<file path="config.mk">
export PLATFORM = asap7
export DESIGN_NAME = alu_ctrl_sequencer
export DESIGN_NICKNAME = d
export VERILOG_FILES = /design/src/rtl/alu_ctrl_sequencer.sv
export SDC_FILE = /design/constraint.sdc
export NUM_CORES = 1
export LEC_CHECK = 0
export BUFFER_PORTS_ARGS = -buffer_cell BUFx2_ASAP7_75t_R
export CAP_MARGIN = 20
export CORE_MARGIN = 2
export CORE_UTILIZATION = 50
export CORNER = BC
export CTS_BUF_LIST = BUFx16f_ASAP7_75t_R
export DETAILED_ROUTE_END_ITERATION = 10
export GPL_TIMING_DRIVEN = 0
export PLACE_DENSITY_LB_ADDON = 0.1
export SETUP_SLACK_MARGIN = 40.0
export SYNTH_ARGS = -nofsm -noshare
export SYNTH_HDL_FRONTEND = slang
export SYNTH_SLANG_ARGS = --single-unit
</file>
<file path="constraint.sdc">
# times in ps, capacitances in fF
create_clock -name clk_i -period 285 [get_ports clk_i]
set_input_delay 28.5 -clock clk_i [delete_from_list [all_inputs] [get_ports clk_i]]
set_output_delay 28.5 -clock clk_i [all_outputs]
set_load 0.5 [all_outputs]
</file>
<file path="src/rtl/alu_ctrl_sequencer.sv">
// alu_ctrl_sequencer: ALUop decode and sequencing for an external bit-sliced ALU
// Decodes an R-type funct into the 4-bit ALUop, drives the ALU for one cycle and
// returns its result over valid/ready. SLL/SRL are done here because the ALU
// slices return a constant for them.
// Ports:
//   clk_i, reset_i              clock, synchronous active-high reset
//   in_valid_i / in_ready_o     request handshake (funct_i, shamt_i, op_a_i, op_b_i)
//   alu_op_o, alu_a_o, alu_b_o  ALUop and operands to the ALU slices
//   alu_result_i                combinational ALU result
//   out_valid_o / out_ready_i   result handshake (result_o, illegal_o)
// Build option: define ALU_CTRL_FAST_SHIFT_EN for a single-cycle barrel shift in EXEC.
module alu_ctrl_sequencer #(
    parameter int WIDTH = 32
) (
    input  logic             clk_i,
    input  logic             reset_i,
    input  logic             in_valid_i,
    output logic             in_ready_o,
    input  logic [5:0]       funct_i,
    input  logic [4:0]       shamt_i,
    input  logic [WIDTH-1:0] op_a_i,
    input  logic [WIDTH-1:0] op_b_i,
    output logic [3:0]       alu_op_o,
    output logic [WIDTH-1:0] alu_a_o,
    output logic [WIDTH-1:0] alu_b_o,
    input  logic [WIDTH-1:0] alu_result_i,
    output logic             out_valid_o,
    input  logic             out_ready_i,
    output logic [WIDTH-1:0] result_o,
    output logic             illegal_o
);
    typedef enum logic [1:0] {IDLE, EXEC, SHIFT, DONE} state_e;
    state_e state_q, state_d;
    logic [3:0] op_q, op_d, dec_op;
    logic [WIDTH-1:0] a_q, a_d, b_q, b_d, res_q, res_d;
    logic [4:0] cnt_q, cnt_d;
    logic ill_q, ill_d, dec_ill, dec_shift, sh_q;
    assign sh_q = op_q[3:1] == 3'b100;
    always_comb begin
        dec_op  = 4'b0000;
        dec_ill = 1'b0;
        case (funct_i)
            6'h24: dec_op = 4'b0000;
            6'h25: dec_op = 4'b0001;
            6'h20: dec_op = 4'b0010;
            6'h27: dec_op = 4'b0101;
            6'h22: dec_op = 4'b0110;
            6'h2A: dec_op = 4'b0111;
            6'h00: dec_op = 4'b1000;
            6'h02: dec_op = 4'b1001;
            6'h21: dec_op = 4'b1010;
            6'h23: dec_op = 4'b1110;
            6'h2B: dec_op = 4'b1111;
            default: dec_ill = 1'b1;
        endcase
    end
    assign dec_shift = !dec_ill && dec_op[3:1] == 3'b100;
    always_ff @(posedge clk_i) begin
        if (reset_i) begin
            state_q <= IDLE;
            op_q    <= '0;
            a_q     <= '0;
            b_q     <= '0;
            res_q   <= '0;
            cnt_q   <= '0;
            ill_q   <= 1'b0;
        end else begin
            state_q <= state_d;
            op_q    <= op_d;
            a_q     <= a_d;
            b_q     <= b_d;
            res_q   <= res_d;
            cnt_q   <= cnt_d;
            ill_q   <= ill_d;
        end
    end
    // res_q doubles as the shift working register; for shamt==0 it already holds op_b.
    always_comb begin
        state_d = state_q;
        op_d    = op_q;
        a_d     = a_q;
        b_d     = b_q;
        res_d   = res_q;
        cnt_d   = cnt_q;
        ill_d   = ill_q;
        case (state_q)
            IDLE: if (in_valid_i) begin
                op_d  = dec_op;
                a_d   = op_a_i;
                b_d   = op_b_i;
                cnt_d = shamt_i;
                ill_d = dec_ill;
                res_d = dec_shift ? op_b_i : '0;
`ifdef ALU_CTRL_FAST_SHIFT_EN
                state_d = dec_ill || (dec_shift && shamt_i == 5'd0) ? DONE : EXEC;
`else
                state_d = dec_ill || (dec_shift && shamt_i == 5'd0) ? DONE : dec_shift ? SHIFT : EXEC;
`endif
            end
            EXEC: begin
`ifdef ALU_CTRL_FAST_SHIFT_EN
                res_d = !sh_q ? alu_result_i : op_q[0] ? b_q >> cnt_q : b_q << cnt_q;
`else
                res_d = alu_result_i;
`endif
                state_d = DONE;
            end
`ifndef ALU_CTRL_FAST_SHIFT_EN
            SHIFT: begin
                res_d   = op_q[0] ? res_q >> 1 : res_q << 1;
                cnt_d   = cnt_q - 5'd1;
                state_d = cnt_q == 5'd1 ? DONE : SHIFT;
            end
`endif
            DONE: if (out_ready_i) state_d = IDLE;
            default: state_d = IDLE;
        endcase
    end
    always_comb begin
        in_ready_o  = state_q == IDLE;
        out_valid_o = state_q == DONE;
        alu_op_o    = op_q;
        alu_a_o     = a_q;
        alu_b_o     = b_q;
        result_o    = res_q;
        illegal_o   = ill_q;
    end
endmodule

</file>
# [Word-level counts from Yosys, hierarchy flattened]
# Index checks and enable logic that the tools add are counted.
[word_totals] input_bits=111 out_inout_bits=103 regBits=108
[op_classes] addsub=1 n_reduce_logical=13 muxes=14 n_eq_ne=17
[ops] op="$mux W32" n=3
[ops] op="$pmux W32 S3" n=1
[ops] op="$eq A6 B6 Y1 const B" n=9
[ops] op="$pmux W4 S10" n=1
[ops] op="$reduce_or A11 Y1" n=1
[ops] op="$pmux W5 S2" n=1
[ops] op="$mux W2" n=4
[ops] op="$pmux W2 S4" n=1
[ops] op="$reduce_and A2 Y1" n=4
[ops] op="$eq A6 B2 Y1 const B" n=1
[ops] op="$logic_not A6 Y1" n=1
[ops] op="$eq A5 B1 Y1 const B" n=1
[ops] op="$logic_not A5 Y1" n=1
[ops] op="$mux W5" n=1
[ops] op="$sub A5 B1 Y5 const B" n=1
[ops] op="$eq A2 B2 Y1 const B" n=2
[ops] op="$eq A3 B3 Y1 const B" n=1
[ops] op="$reduce_bool A3 Y1" n=1
[ops] op="$eq A2 B1 Y1 const B" n=1
[ops] op="$logic_and A1 B1 Y1" n=2
[ops] op="$logic_not A2 Y1" n=1
[ops] op="$mux W1" n=2
[ops] op="$ne A2 B1 Y1 const B" n=1
[ops] op="$ne A2 B2 Y1 const B" n=1
[ops] op="other kinds (2)" n=2

# [Logic depth before layout (Yosys ltp)]
# Gate-level depths: netlist (run 1).
[logic_depth] word_depth=9 depth_mapped=7

# [Worst setup path before layout (run 1)]
# Ideal clock, no wire load.
[synth_timing] kind="reg2reg" start="register state_q[1]" end="register res_q[23], in the netlist result_o[23]" arrival_ps=160.9 setup_time_ps=15.2 required_time_ps=269.8 slack_ps=108.9 synth_period_minus_slack_ps=176.1 stages_incl_launch_ff=7 cell_sequence="DFFHQNx1 BUFx4f INVx1 AND2x2 BUFx2 AO32x1 OA211x2"
[synth_via] elab_chain_len=3 elab_cells_between_ends=7 classes_between="eq/ne (3); mux (1); reduce/logical (3)"
[synth_rtl] item="start, declared" line_no="33" text="state_e state_q, state_d;"
[synth_rtl] item="start signal, assigned" line_no="68" text="state_q <= state_d;"
[synth_rtl] item="$eq A2 B2 Y1, or another cell as far along" line_no="86" text="case (state_q)"
[synth_rtl] item="$reduce_bool A3 Y1 (no source line) / $ne A2 B2 Y1 (equally long branches)"
[synth_rtl] item="$reduce_and A2 Y1 (no source line)"
[synth_rtl] item="end signal, assigned" line_no="72" text="res_q <= res_d;"
[synth_rtl] item="end, declared" line_no="35" text="logic [WIDTH-1:0] a_q, a_d, b_q, b_d, res_q, res_d;"
# Parallel ways exist; a longest one is shown, timed or not.
# A chain may end at the register's enable or synchronous reset.

# [Final worst setup path (run 1)]
[layout_timing] start="register state_q[1]" end="register res_q[21], in the netlist result_o[21]"
# The elaborated chain is that of the path after synthesis.

==> results.json, run 1 <==
{
  "cp.required_ps": 315,
  "fin_skew_ps": 3.358,
  "dr.first_iter.drc_count": 156,
  "place_ws_ps": 91.35,
  "grt_overflow_total": 0,
  "multi_input_area_um2": 42.41,
  "area_growth_pct": 26.11,
  "io_pins": 214,
  "final_area_um2": 107.5,
  "die_x_um": 17.06,
  "arrival_ps": 222,
  "layout_setup_ws_ps": 93.11,
  "antenna_cells": 0,
  "fin_crit_ps": 191.9,
  "post-route-period-util_pct": 67.33,
  "grt_pass1_wl_um": 3477,
  "core_um2": 164.5,
  "dieArea_um2": 291.0,
  "gr-usage-all-layers_pct": 9.468,
  "power_mw": 1.940,
  "drc": 0,
  "antenna_left": 0,
  "cts-root-buf": "BUFx16f",
  "initial_utilization_pct": 51.85,
  "crit_path_max_fanout": 10,
  "cts-buffers-inserted": 9,
  "tns_ps": 0,
  "drive_gt1_share_pct": 48.29,
  "finalSetupViolCount": 0,
  "maxCapViolCount": 0,
  "cts_hold_buf": 0,
  "dp_cells": 1043,
  "syn_inst": 738,
  "status": "finished, final reports clean",
  "cp-start-kind": "flip-flop",
  "gp_congestion": 0.5913,
  "cts.clk_slew.worst_paths_ps": 11,
  "cts_tree": "built",
  "regArea_um2": 31.49,
  "fin_util_pct": 65.39,
  "ys_warn_count": 1,
  "die_h_um": 17.06,
  "htreeDepth": 3,
  "drt_wl_total_um": 2350,
  "fmax_mhz": 5211,
  "yosys_register_bits": 108,
  "ir_drop_mv": 6.301,
  "hpwl_um": 1874,
  "synth_top_area_share_pct": 36.93,
  "vias": 7265,
  "criticalPathCategory": "reg -> reg",
  "finalNonFillerCells": 1059,
  "place_area_um2": 103.4,
  "rsz0062_at_grt": "no",
  "grt_max_degree": 19,
  "grt_pass1_vias": 6679,
  "power-per-cell-area_mw_per_mm2": 18040,
  "holdWs_ps": 6.659,
  "finalMaxSlewViolations": 0,
  "cts.sinks": 108,
  "vias_per_cell": 6.860,
  "synth_top_area_cell": "DFFHQNx1",
  "fin_nets": 1071,
  "row_count": 47,
  "synthDistinctLibCells": 28,
  "cts_buffer_depth": 2,
  "worstMarginPinSlew_ps": 58.66,
  "post_cts_resized": 0,
  "end_kind": "flip-flop",
  "drt_first_pass_iters": 4,
  "syn_area_per_cell_um2": 0.1156,
  "ys_seq_area_share_pct": 36.93,
  "final_hold_viol_count": 0,
  "fill_cells": 1007,
  "clk_latency_ps": 39,
  "hold_class": "in -> reg",
  "port_buffers": 211,
  "cts_setup_buffers": 0,
  "wl_per_cell_um": 2.219,
  "synth_area_leaders": "DFFHQNx1 (37%), OA211x2 (13%), NAND2x1 (9.5%)",
  "syn_nets": 849,
  "synth_area_um2": 85.28,
  "max_slew_margin_pct": 81.67,
  "p_leak_nw": 68.25
}
## path summary, 6_finish.rpt
| kind | slack [ps] | from | to | cells past startpoint |
|---|---|---|---|---|
| setup / recovery | 93 | state_q[1] | result_o[21] | 6 |
| hold / removal | 7 | shamt_i[3] | cnt_q[3] | 3 |
| setup reg to reg | 93 | state_q[1] | result_o[21] | 6 |
| hold reg to reg | 43 | alu_op_o[3] | alu_op_o[3] | 1 |
## worst max-delay path, stage by stage (launching register included)
cell and delay, ps:
DFFHQNx1 47, BUFx4f 24, INVx1 19, AND2x2 22, BUFx2 24, AO32x1 23
OA211x2 19
## layout make-up
class	instances	area share, %
Sequential cell	108	29.28
Clock buffer	10	2.983
Multi-Input combinational cell	419	39.44
Timing Repair Buffer	211	14.30
Inverter	150	6.114
Buffer	61	4.460
Clock inverter	6	0.8677
Tap cell	94	2.549
## cell usage in the layout (no fill, tap or decap), types with 2 or more instances in the layout
cell          instances
OR3x1                37
BUFx16f              10
OA21x2               36
AND4x1                4
AOI21x1               6
BUFx2               260
OR2x2                34
NAND2x1              93
CKINVDCx5p33          2
BUFx4f                4
AO22x1                3
AO221x1               3
AOI211x1              2
INVx1               150
DFFHQNx1            108
OA211x2              98
AND2x2                7
AND3x1               10
AO32x1               30
BUFx3                 7
INVx3                 2
AO21x1                7
NOR2x1               38
OR5x1                 4
AOI221x1              3
## power breakdown
group / total [mW] / leakage [nW] / internal [mW] / switching [mW]
Combinational: 0.624 / 47.1 / 0.334 / 0.291
Clock: 0.576 / 3.65 / 0.332 / 0.244
Sequential: 0.740 / 17.5 / 0.690 / 0.0500
## logic make-up (layout without fill, tap and decap cells)
logic type	Yosys count	after routing	share of synthesized area [%]
simple gates	227	227	23.49
buf+inv	211	438	13.34
compound gates	191	191	26.06
flops	108	108	36.93
xor+xnor	1	1	0.1881
## Yosys cell counts
library cell / n
AOI211x1: 2
OA211x2: 98
BUFx2: 49
OA21x2: 36
OAI22x1: 1
AO221x1: 3
AND2x2: 7
AO32x1: 30
XOR2x2: 1
OR5x1: 4
OR3x1: 37
OR2x2: 34
DFFHQNx1: 108
OA31x2: 1
NAND2x1: 93
INVx1: 149
AND3x1: 10
AO22x1: 3
BUFx3: 7
AO21x1: 7
INVx2: 1
BUFx6f: 1
AND4x1: 4
AOI221x1: 3
BUFx4f: 4
AO33x2: 1
AOI21x1: 6
NOR2x1: 38
## per-layer routing
layer | vias to the layer above | routed length [um] | track usage, % | part of all wire (%)
M1 | 2888 | - | - | -
M2 | 3691 | 841 | 19.71 | 36
M3 | 522 | 1002 | 17.52 | 43
M4 | 162 | 282 | 4.236 | 12
M5 | 2 | 223 | 5.131 | 9.5
M6 | 0 | 0 | 0 | 0
M7 | - | 0 | 0 | 0
## registers in the layout, indices dropped and copies added (netlist names)
name	cells
alu_op_o	4
cnt_q	5
illegal_o	1
alu_b_o	32
alu_a_o	32
result_o	32
state_q	2
Power figures use the tool's default switching activity.
==> inputs of run 2 (changes only) <==
--- a/config.mk
+++ b/config.mk
@@ -8,7 +8,7 @@
 export BUFFER_PORTS_ARGS = -buffer_cell BUFx2_ASAP7_75t_R
 export CAP_MARGIN = 20
 export CORE_MARGIN = 2
-export CORE_UTILIZATION = 50
+export CORE_UTILIZATION = 48
 export CORNER = BC
 export CTS_BUF_LIST = BUFx16f_ASAP7_75t_R
 export DETAILED_ROUTE_END_ITERATION = 10
==> constraint.sdc (replaced) <==
# times in ps, capacitances in fF
create_clock -name clk_i -period 170 [get_ports clk_i]
set_input_delay 17 -clock clk_i [delete_from_list [all_inputs] [get_ports clk_i]]
set_output_delay 17 -clock clk_i [all_outputs]
set_load 0.5 [all_outputs]
==> run 2 against run 1 <==
- die area is 3.2% higher
- critical path depth did not move
- sequential share of layout area fell by 2.9 points
- wire length up 6.8%
- clock skew increased by 0.17 ps
- combinational power rose by 110%
- via count is 6.2% higher
- non-clock buffer count grew 96
- final cell count up 9.3%
- worst hold slack lost 4.2 ps
- clock-buffer cell count decreased by 1
- first-iteration DRC count decreased by 28%
- critical endpoint is now result_o[31]
- largest cell class unchanged
==> results.json, run 2 (same netlist as run 1, synthesis figures left out) <==
{
  "htreeDepth": 3,
  "dieArea_um2": 300.3,
  "worstMarginPinSlew_ps": 46.48,
  "crit_chain": "BUFx6f, AND2x2, BUFx6f, OR3x1, OA211x2, AOI211x1",
  "vias_per_cell": 6.663,
  "tns_ps": 0,
  "fill_cells": 1001,
  "final_cell_mix": "BUFx2 (254), INVx1 (145), DFFHQNx1 (106), OA211x2 (98), NAND2x1 (93)",
  "io_pins": 214,
  "critical_path.startpoint": "state_q[0]",
  "end_kind": "flip-flop",
  "cp-start-kind": "flip-flop",
  "mostFrequentLayoutCell": "BUFx2",
  "die_h_um": 17.33,
  "cts_tree": "built",
  "cts-buffers-inserted": 9,
  "place_area_um2": 104.6,
  "fin_crit_ps": 166.5,
  "reg2reg_slack_ps": 4,
  "cts_buffer_depth": 2,
  "drive_gt1_share_pct": 54.05,
  "grt_pass1_vias": 7001,
  "path_buf_inv": 2,
  "drc": 0,
  "final_hold_viol_count": 0,
  "critPathTopFamily": "simple AND/OR/NAND/NOR gates",
  "cts.clk_slew.worst_paths_ps": 12,
  "grt_max_degree": 22,
  "arrival_ps": 192,
  "die_x_um": 17.33,
  "row_count": 48,
  "power-per-cell-area_mw_per_mm2": 29390,
  "dr.first_iter.drc_count": 112,
  "cts-root-buf": "BUFx16f",
  "wl_per_cell_um": 2.167,
  "port_buffers": 211,
  "finalSetupViolCount": 0,
  "fin_nets": 1168,
  "crit_path_max_fanout": 8,
  "rsz0062_at_grt": "yes",
  "final_area_um2": 119.4,
  "status": "finished, final reports clean",
  "slowest_delay_ps": 38,
  "grt_pass1_wl_um": 3711,
  "drt_wl_total_um": 2509,
  "gp_congestion": 0.5837,
  "finalMaxSlewViolations": 0,
  "antenna_left": 0,
  "antenna_cells": 0,
  "fin_skew_ps": 3.528,
  "max_slew_margin_pct": 85.48,
  "criticalPathCategory": "reg -> reg",
  "worst_path_most_repeated_cell": "BUFx6f",
  "gr-usage-all-layers_pct": 9.656,
  "clk_latency_ps": 39,
  "initial_utilization_pct": 49.74,
  "m2Wirelength_um": 930,
  "multi_input_area_um2": 42.91,
  "grt_overflow_total": 0,
  "core_um2": 171.5,
  "slowest_stage": "DFFHQNx1",
  "min-delay-start": "out_ready_i",
  "p_leak_nw": 80.49,
  "power_mw": 3.509,
  "post-route-period-util_pct": 97.93,
  "vias": 7716,
  "ir_drop_mv": 9.401,
  "wl_m4_um": 277,
  "regArea_um2": 31.52,
  "cp.required_ps": 195,
  "maxCapViolCount": 0,
  "area_growth_pct": 40.01,
  "hold_class": "in -> reg",
  "holdWs_ps": 2.429,
  "wl_m3_um": 1130,
  "fmax_mhz": 6006,
  "cts.sinks": 108,
  "drt_first_pass_iters": 4,
  "hpwl_um": 1888,
  "r2r_start": "state_q[0]"
}
[run 2: stage by stage]
step	std cells	utilization, %	setup slack, ps
after floorplan	738	-	8.664
after CTS	1119	67.29	6.196
after global routing	1158	69.63	-0.3704
final	1158	69.63	3.513
after detailed placement	1045	60.99	-4.686
after global placement	1045	60.99	-4.822
[run 2: final timing paths]
path	to	cells after the start
worst max register to register	result_o[31]	6
worst min register to register	alu_op_o[3]	1
worst min-delay path	state_q[1]	3
worst max-delay path	result_o[31]	6
[run 2: cell type report]
type	count	area share [%]
Tap cell	96	2.345
Buffer	61	6.008
Inverter	150	5.617
Clock buffer	9	2.418
Sequential cell	108	26.40
Multi-Input combinational cell	420	35.94
Clock inverter	7	1.246
Timing Repair Buffer	307	20.03
[run 2: worst reg2reg max path: cells and delay by family (launching register included)]
| kind | cells | stage delay (ps) |
|---|---|---|
| AO/OA/AOI/OAI | 2 | 36 |
| buffers and inverters | 2 | 35 |
| AND/OR/NAND/NOR | 2 | 43 |
| flip-flops | 1 | 38 |
[run 2: where the power goes]
group / switching, mW / internal (mW)
Clock: 0.453 / 0.526
Combinational: 0.559 / 0.746
Sequential: 0.0696 / 1.16
Total: 1.08 / 2.43
[run 2: what timing repair did]
item                                    4_1_cts  5_1_grt
setup buffers                                17       37
endpoints found under the setup margin      118      134
endpoints found under the hold margin        37        0
gates resized for setup                      59       23
hold buffers                                 36        0
pin swaps                                     4        0
gates cloned                                  5        2
[run 2: layer usage]
layer	GRT usage [%]	share of wire, %	vias up
M1	-	-	3082
M2	20.30	37	3949
M3	18.60	45	538
M4	4.180	11	147
M5	4.241	6.8	0
M6	0	0	0
M7	0	0	-
==> inputs of run 3 (changes only) <==
==> constraint.sdc (replaced) <==
# times in ps, capacitances in fF
create_clock -name clk_i -period 150 [get_ports clk_i]
set_input_delay 15 -clock clk_i [delete_from_list [all_inputs] [get_ports clk_i]]
set_output_delay 15 -clock clk_i [all_outputs]
set_load 0.5 [all_outputs]
==> run 3 against run 2 <==
- the run now ends with setup timing unresolved
- first-iteration DRC count increased by 65%
- total power is 16% higher
- wire length is 2.6% higher
- global-route usage increased by 0.31 points
- clock power rose by 12%
- combinational power rose by 21%
- largest cell class unchanged
==> results.json, run 3 (same netlist as run 1, synthesis figures left out) <==
{
  "fmax_mhz": 6089,
  "worstMarginPinSlew_ps": 46.05,
  "grt_overflow_total": 0,
  "vias_per_cell": 6.695,
  "mostFrequentLayoutCell": "BUFx3",
  "gr-usage-all-layers_pct": 9.971,
  "antenna_cells": 0,
  "arrival_ps": 200,
  "core_um2": 171.5,
  "cts_tree": "built",
  "initial_utilization_pct": 49.74,
  "io_pins": 214,
  "wl_m3_um": 1172,
  "htreeDepth": 3,
  "reg2reg_slack_ps": -14,
  "max_slew_margin_pct": 85.61,
  "dr.max_layer_used": "M5",
  "power_mw": 4.065,
  "r2r_end": "result_o[20]",
  "crit_chain": "BUFx6f, AND2x2, BUFx3, AO32x1, OA211x2",
  "drc": 0,
  "post-route-period-util_pct": 109.5,
  "m2Wirelength_um": 934,
  "gp_congestion": 0.5884,
  "final_cell_mix": "BUFx3 (188), BUFx2 (163), INVx1 (146), DFFHQNx1 (106), OA211x2 (98)",
  "cp-start-kind": "flip-flop",
  "dr.first_iter.drc_count": 185,
  "ff2ff_path_depth": 5,
  "row_count": 48,
  "fin_nets": 1192,
  "dieArea_um2": 300.3,
  "fin_skew_ps": 3.087,
  "drt_first_pass_iters": 4,
  "drive_gt1_share_pct": 54.97,
  "wl_m4_um": 271,
  "grt_pass1_vias": 7210,
  "wl_per_cell_um": 2.178,
  "cts-root-buf": "BUFx16f",
  "grt_max_degree": 19,
  "tns_ps": -925.6,
  "r2r_start": "state_q[1]",
  "die_h_um": 17.33,
  "hpwl_um": 1889,
  "rsz0062_at_grt": "yes",
  "layout_setup_ws_ps": -14.22,
  "grt_pass1_wl_um": 3838,
  "port_buffers": 211,
  "violations": "setup timing",
  "hold_class": "in -> reg",
  "cts_buffer_depth": 2,
  "finalMaxSlewViolations": 0,
  "cts-buffers-inserted": 9,
  "end_kind": "flip-flop",
  "die_x_um": 17.33,
  "ir_drop_mv": 11.38,
  "cts.sinks": 108,
  "cp.required_ps": 186,
  "vias": 7914,
  "crit_path_max_fanout": 10,
  "slowest_delay_ps": 51,
  "hold_depth": 3,
  "whs_endpoint": "alu_op_o[3]",
  "fin_crit_ps": 164.2,
  "criticalPathCategory": "reg -> reg",
  "slowest_stage": "DFFHQNx2",
  "antenna_left": 0,
  "p_leak_nw": 84.73,
  "drt_wl_total_um": 2574,
  "status": "complete, but fails checks",
  "final_hold_viol_count": 0,
  "area_growth_pct": 43.46,
  "min-delay-start": "funct_i[2]",
  "finalSetupViolCount": 100,
  "power-per-cell-area_mw_per_mm2": 33220,
  "clk_latency_ps": 39,
  "maxCapViolCount": 0,
  "cts.clk_slew.worst_paths_ps": 11
}
run 3: changes by cell type in the layout (fill, tap and decap cells not counted), moves of 2 or more:
cell | before | now
CKINVDCx5p33 | 2 | 0
BUFx12f | 3 | 5
BUFx6f | 31 | 26
BUFx3 | 71 | 188
BUFx2 | 254 | 163
run 3: layer usage:
metal  up-vias  global-route usage (%)
M7           -                       0
M6           0                       0
M5           0                   4.641
M4         146                   3.650
M3         551                   19.32
M2        4086                   21.22
M1        3131                       -
run 3: power breakdown:
part	total (mW)	leakage [nW]	internal (mW)	switching (mW)
clock network	1.10	3.67	0.631	0.471
logic	1.58	63.5	0.922	0.663
registers	1.38	17.6	1.31	0.0663
run 3: worst max path at each step:
stage	from	to
global placement	state_q[0]	alu_b_o[11]
global route	state_q[1]	result_o[17]
CTS	state_q[1]	result_o[17]
finish	state_q[1]	result_o[20]
floorplan	state_q[0]	alu_op_o[0]
detailed placement	state_q[0]	alu_b_o[9]
run 3: worst max-delay path: cells and delay by family, from the launching register on:
family                 cells  cell delay (ps)
AO/OA/AOI/OAI              2               47
buffers and inverters      2               40
flip-flops                 1               51
AND/OR/NAND/NOR            1               20
run 3: per-stage QoR:
step                utilization, %  hold WS (ps)  instances  area, um^2  worst slack (ps)
floorplan                        -         19.44        738       86.40            -11.34
global placement             60.99         33.43       1045       104.6            -25.03
detailed placement           60.99         33.52       1045       104.6            -25.29
CTS                          70.43       0.07040       1167       120.8            -12.95
global route                 71.35         2.817       1182       122.3            -18.03
finish                       71.35         1.424       1182       122.3            -14.22
run 3: what timing repair did:
item | CTS | global route
cloned | 6 | 0
resized for setup | 158 | 11
pin swaps | 33 | 9
endpoints found under the hold margin | 38 | 0
setup buffers | 62 | 15
hold buffers | 38 | 0
endpoints found under the setup margin | 211 | 211
run 3: layout make-up:
type | count | area [um^2]
sequential | 108 | 31.52
tap | 96 | 2.799
buffer | 61 | 7.115
clock inverter | 6 | 0.5395
timing repair buffer | 331 | 27.48
clock buffer | 10 | 3.208
fill | 1019 | 49.12
inverter | 150 | 6.707
multi-input combinational | 420 | 42.97
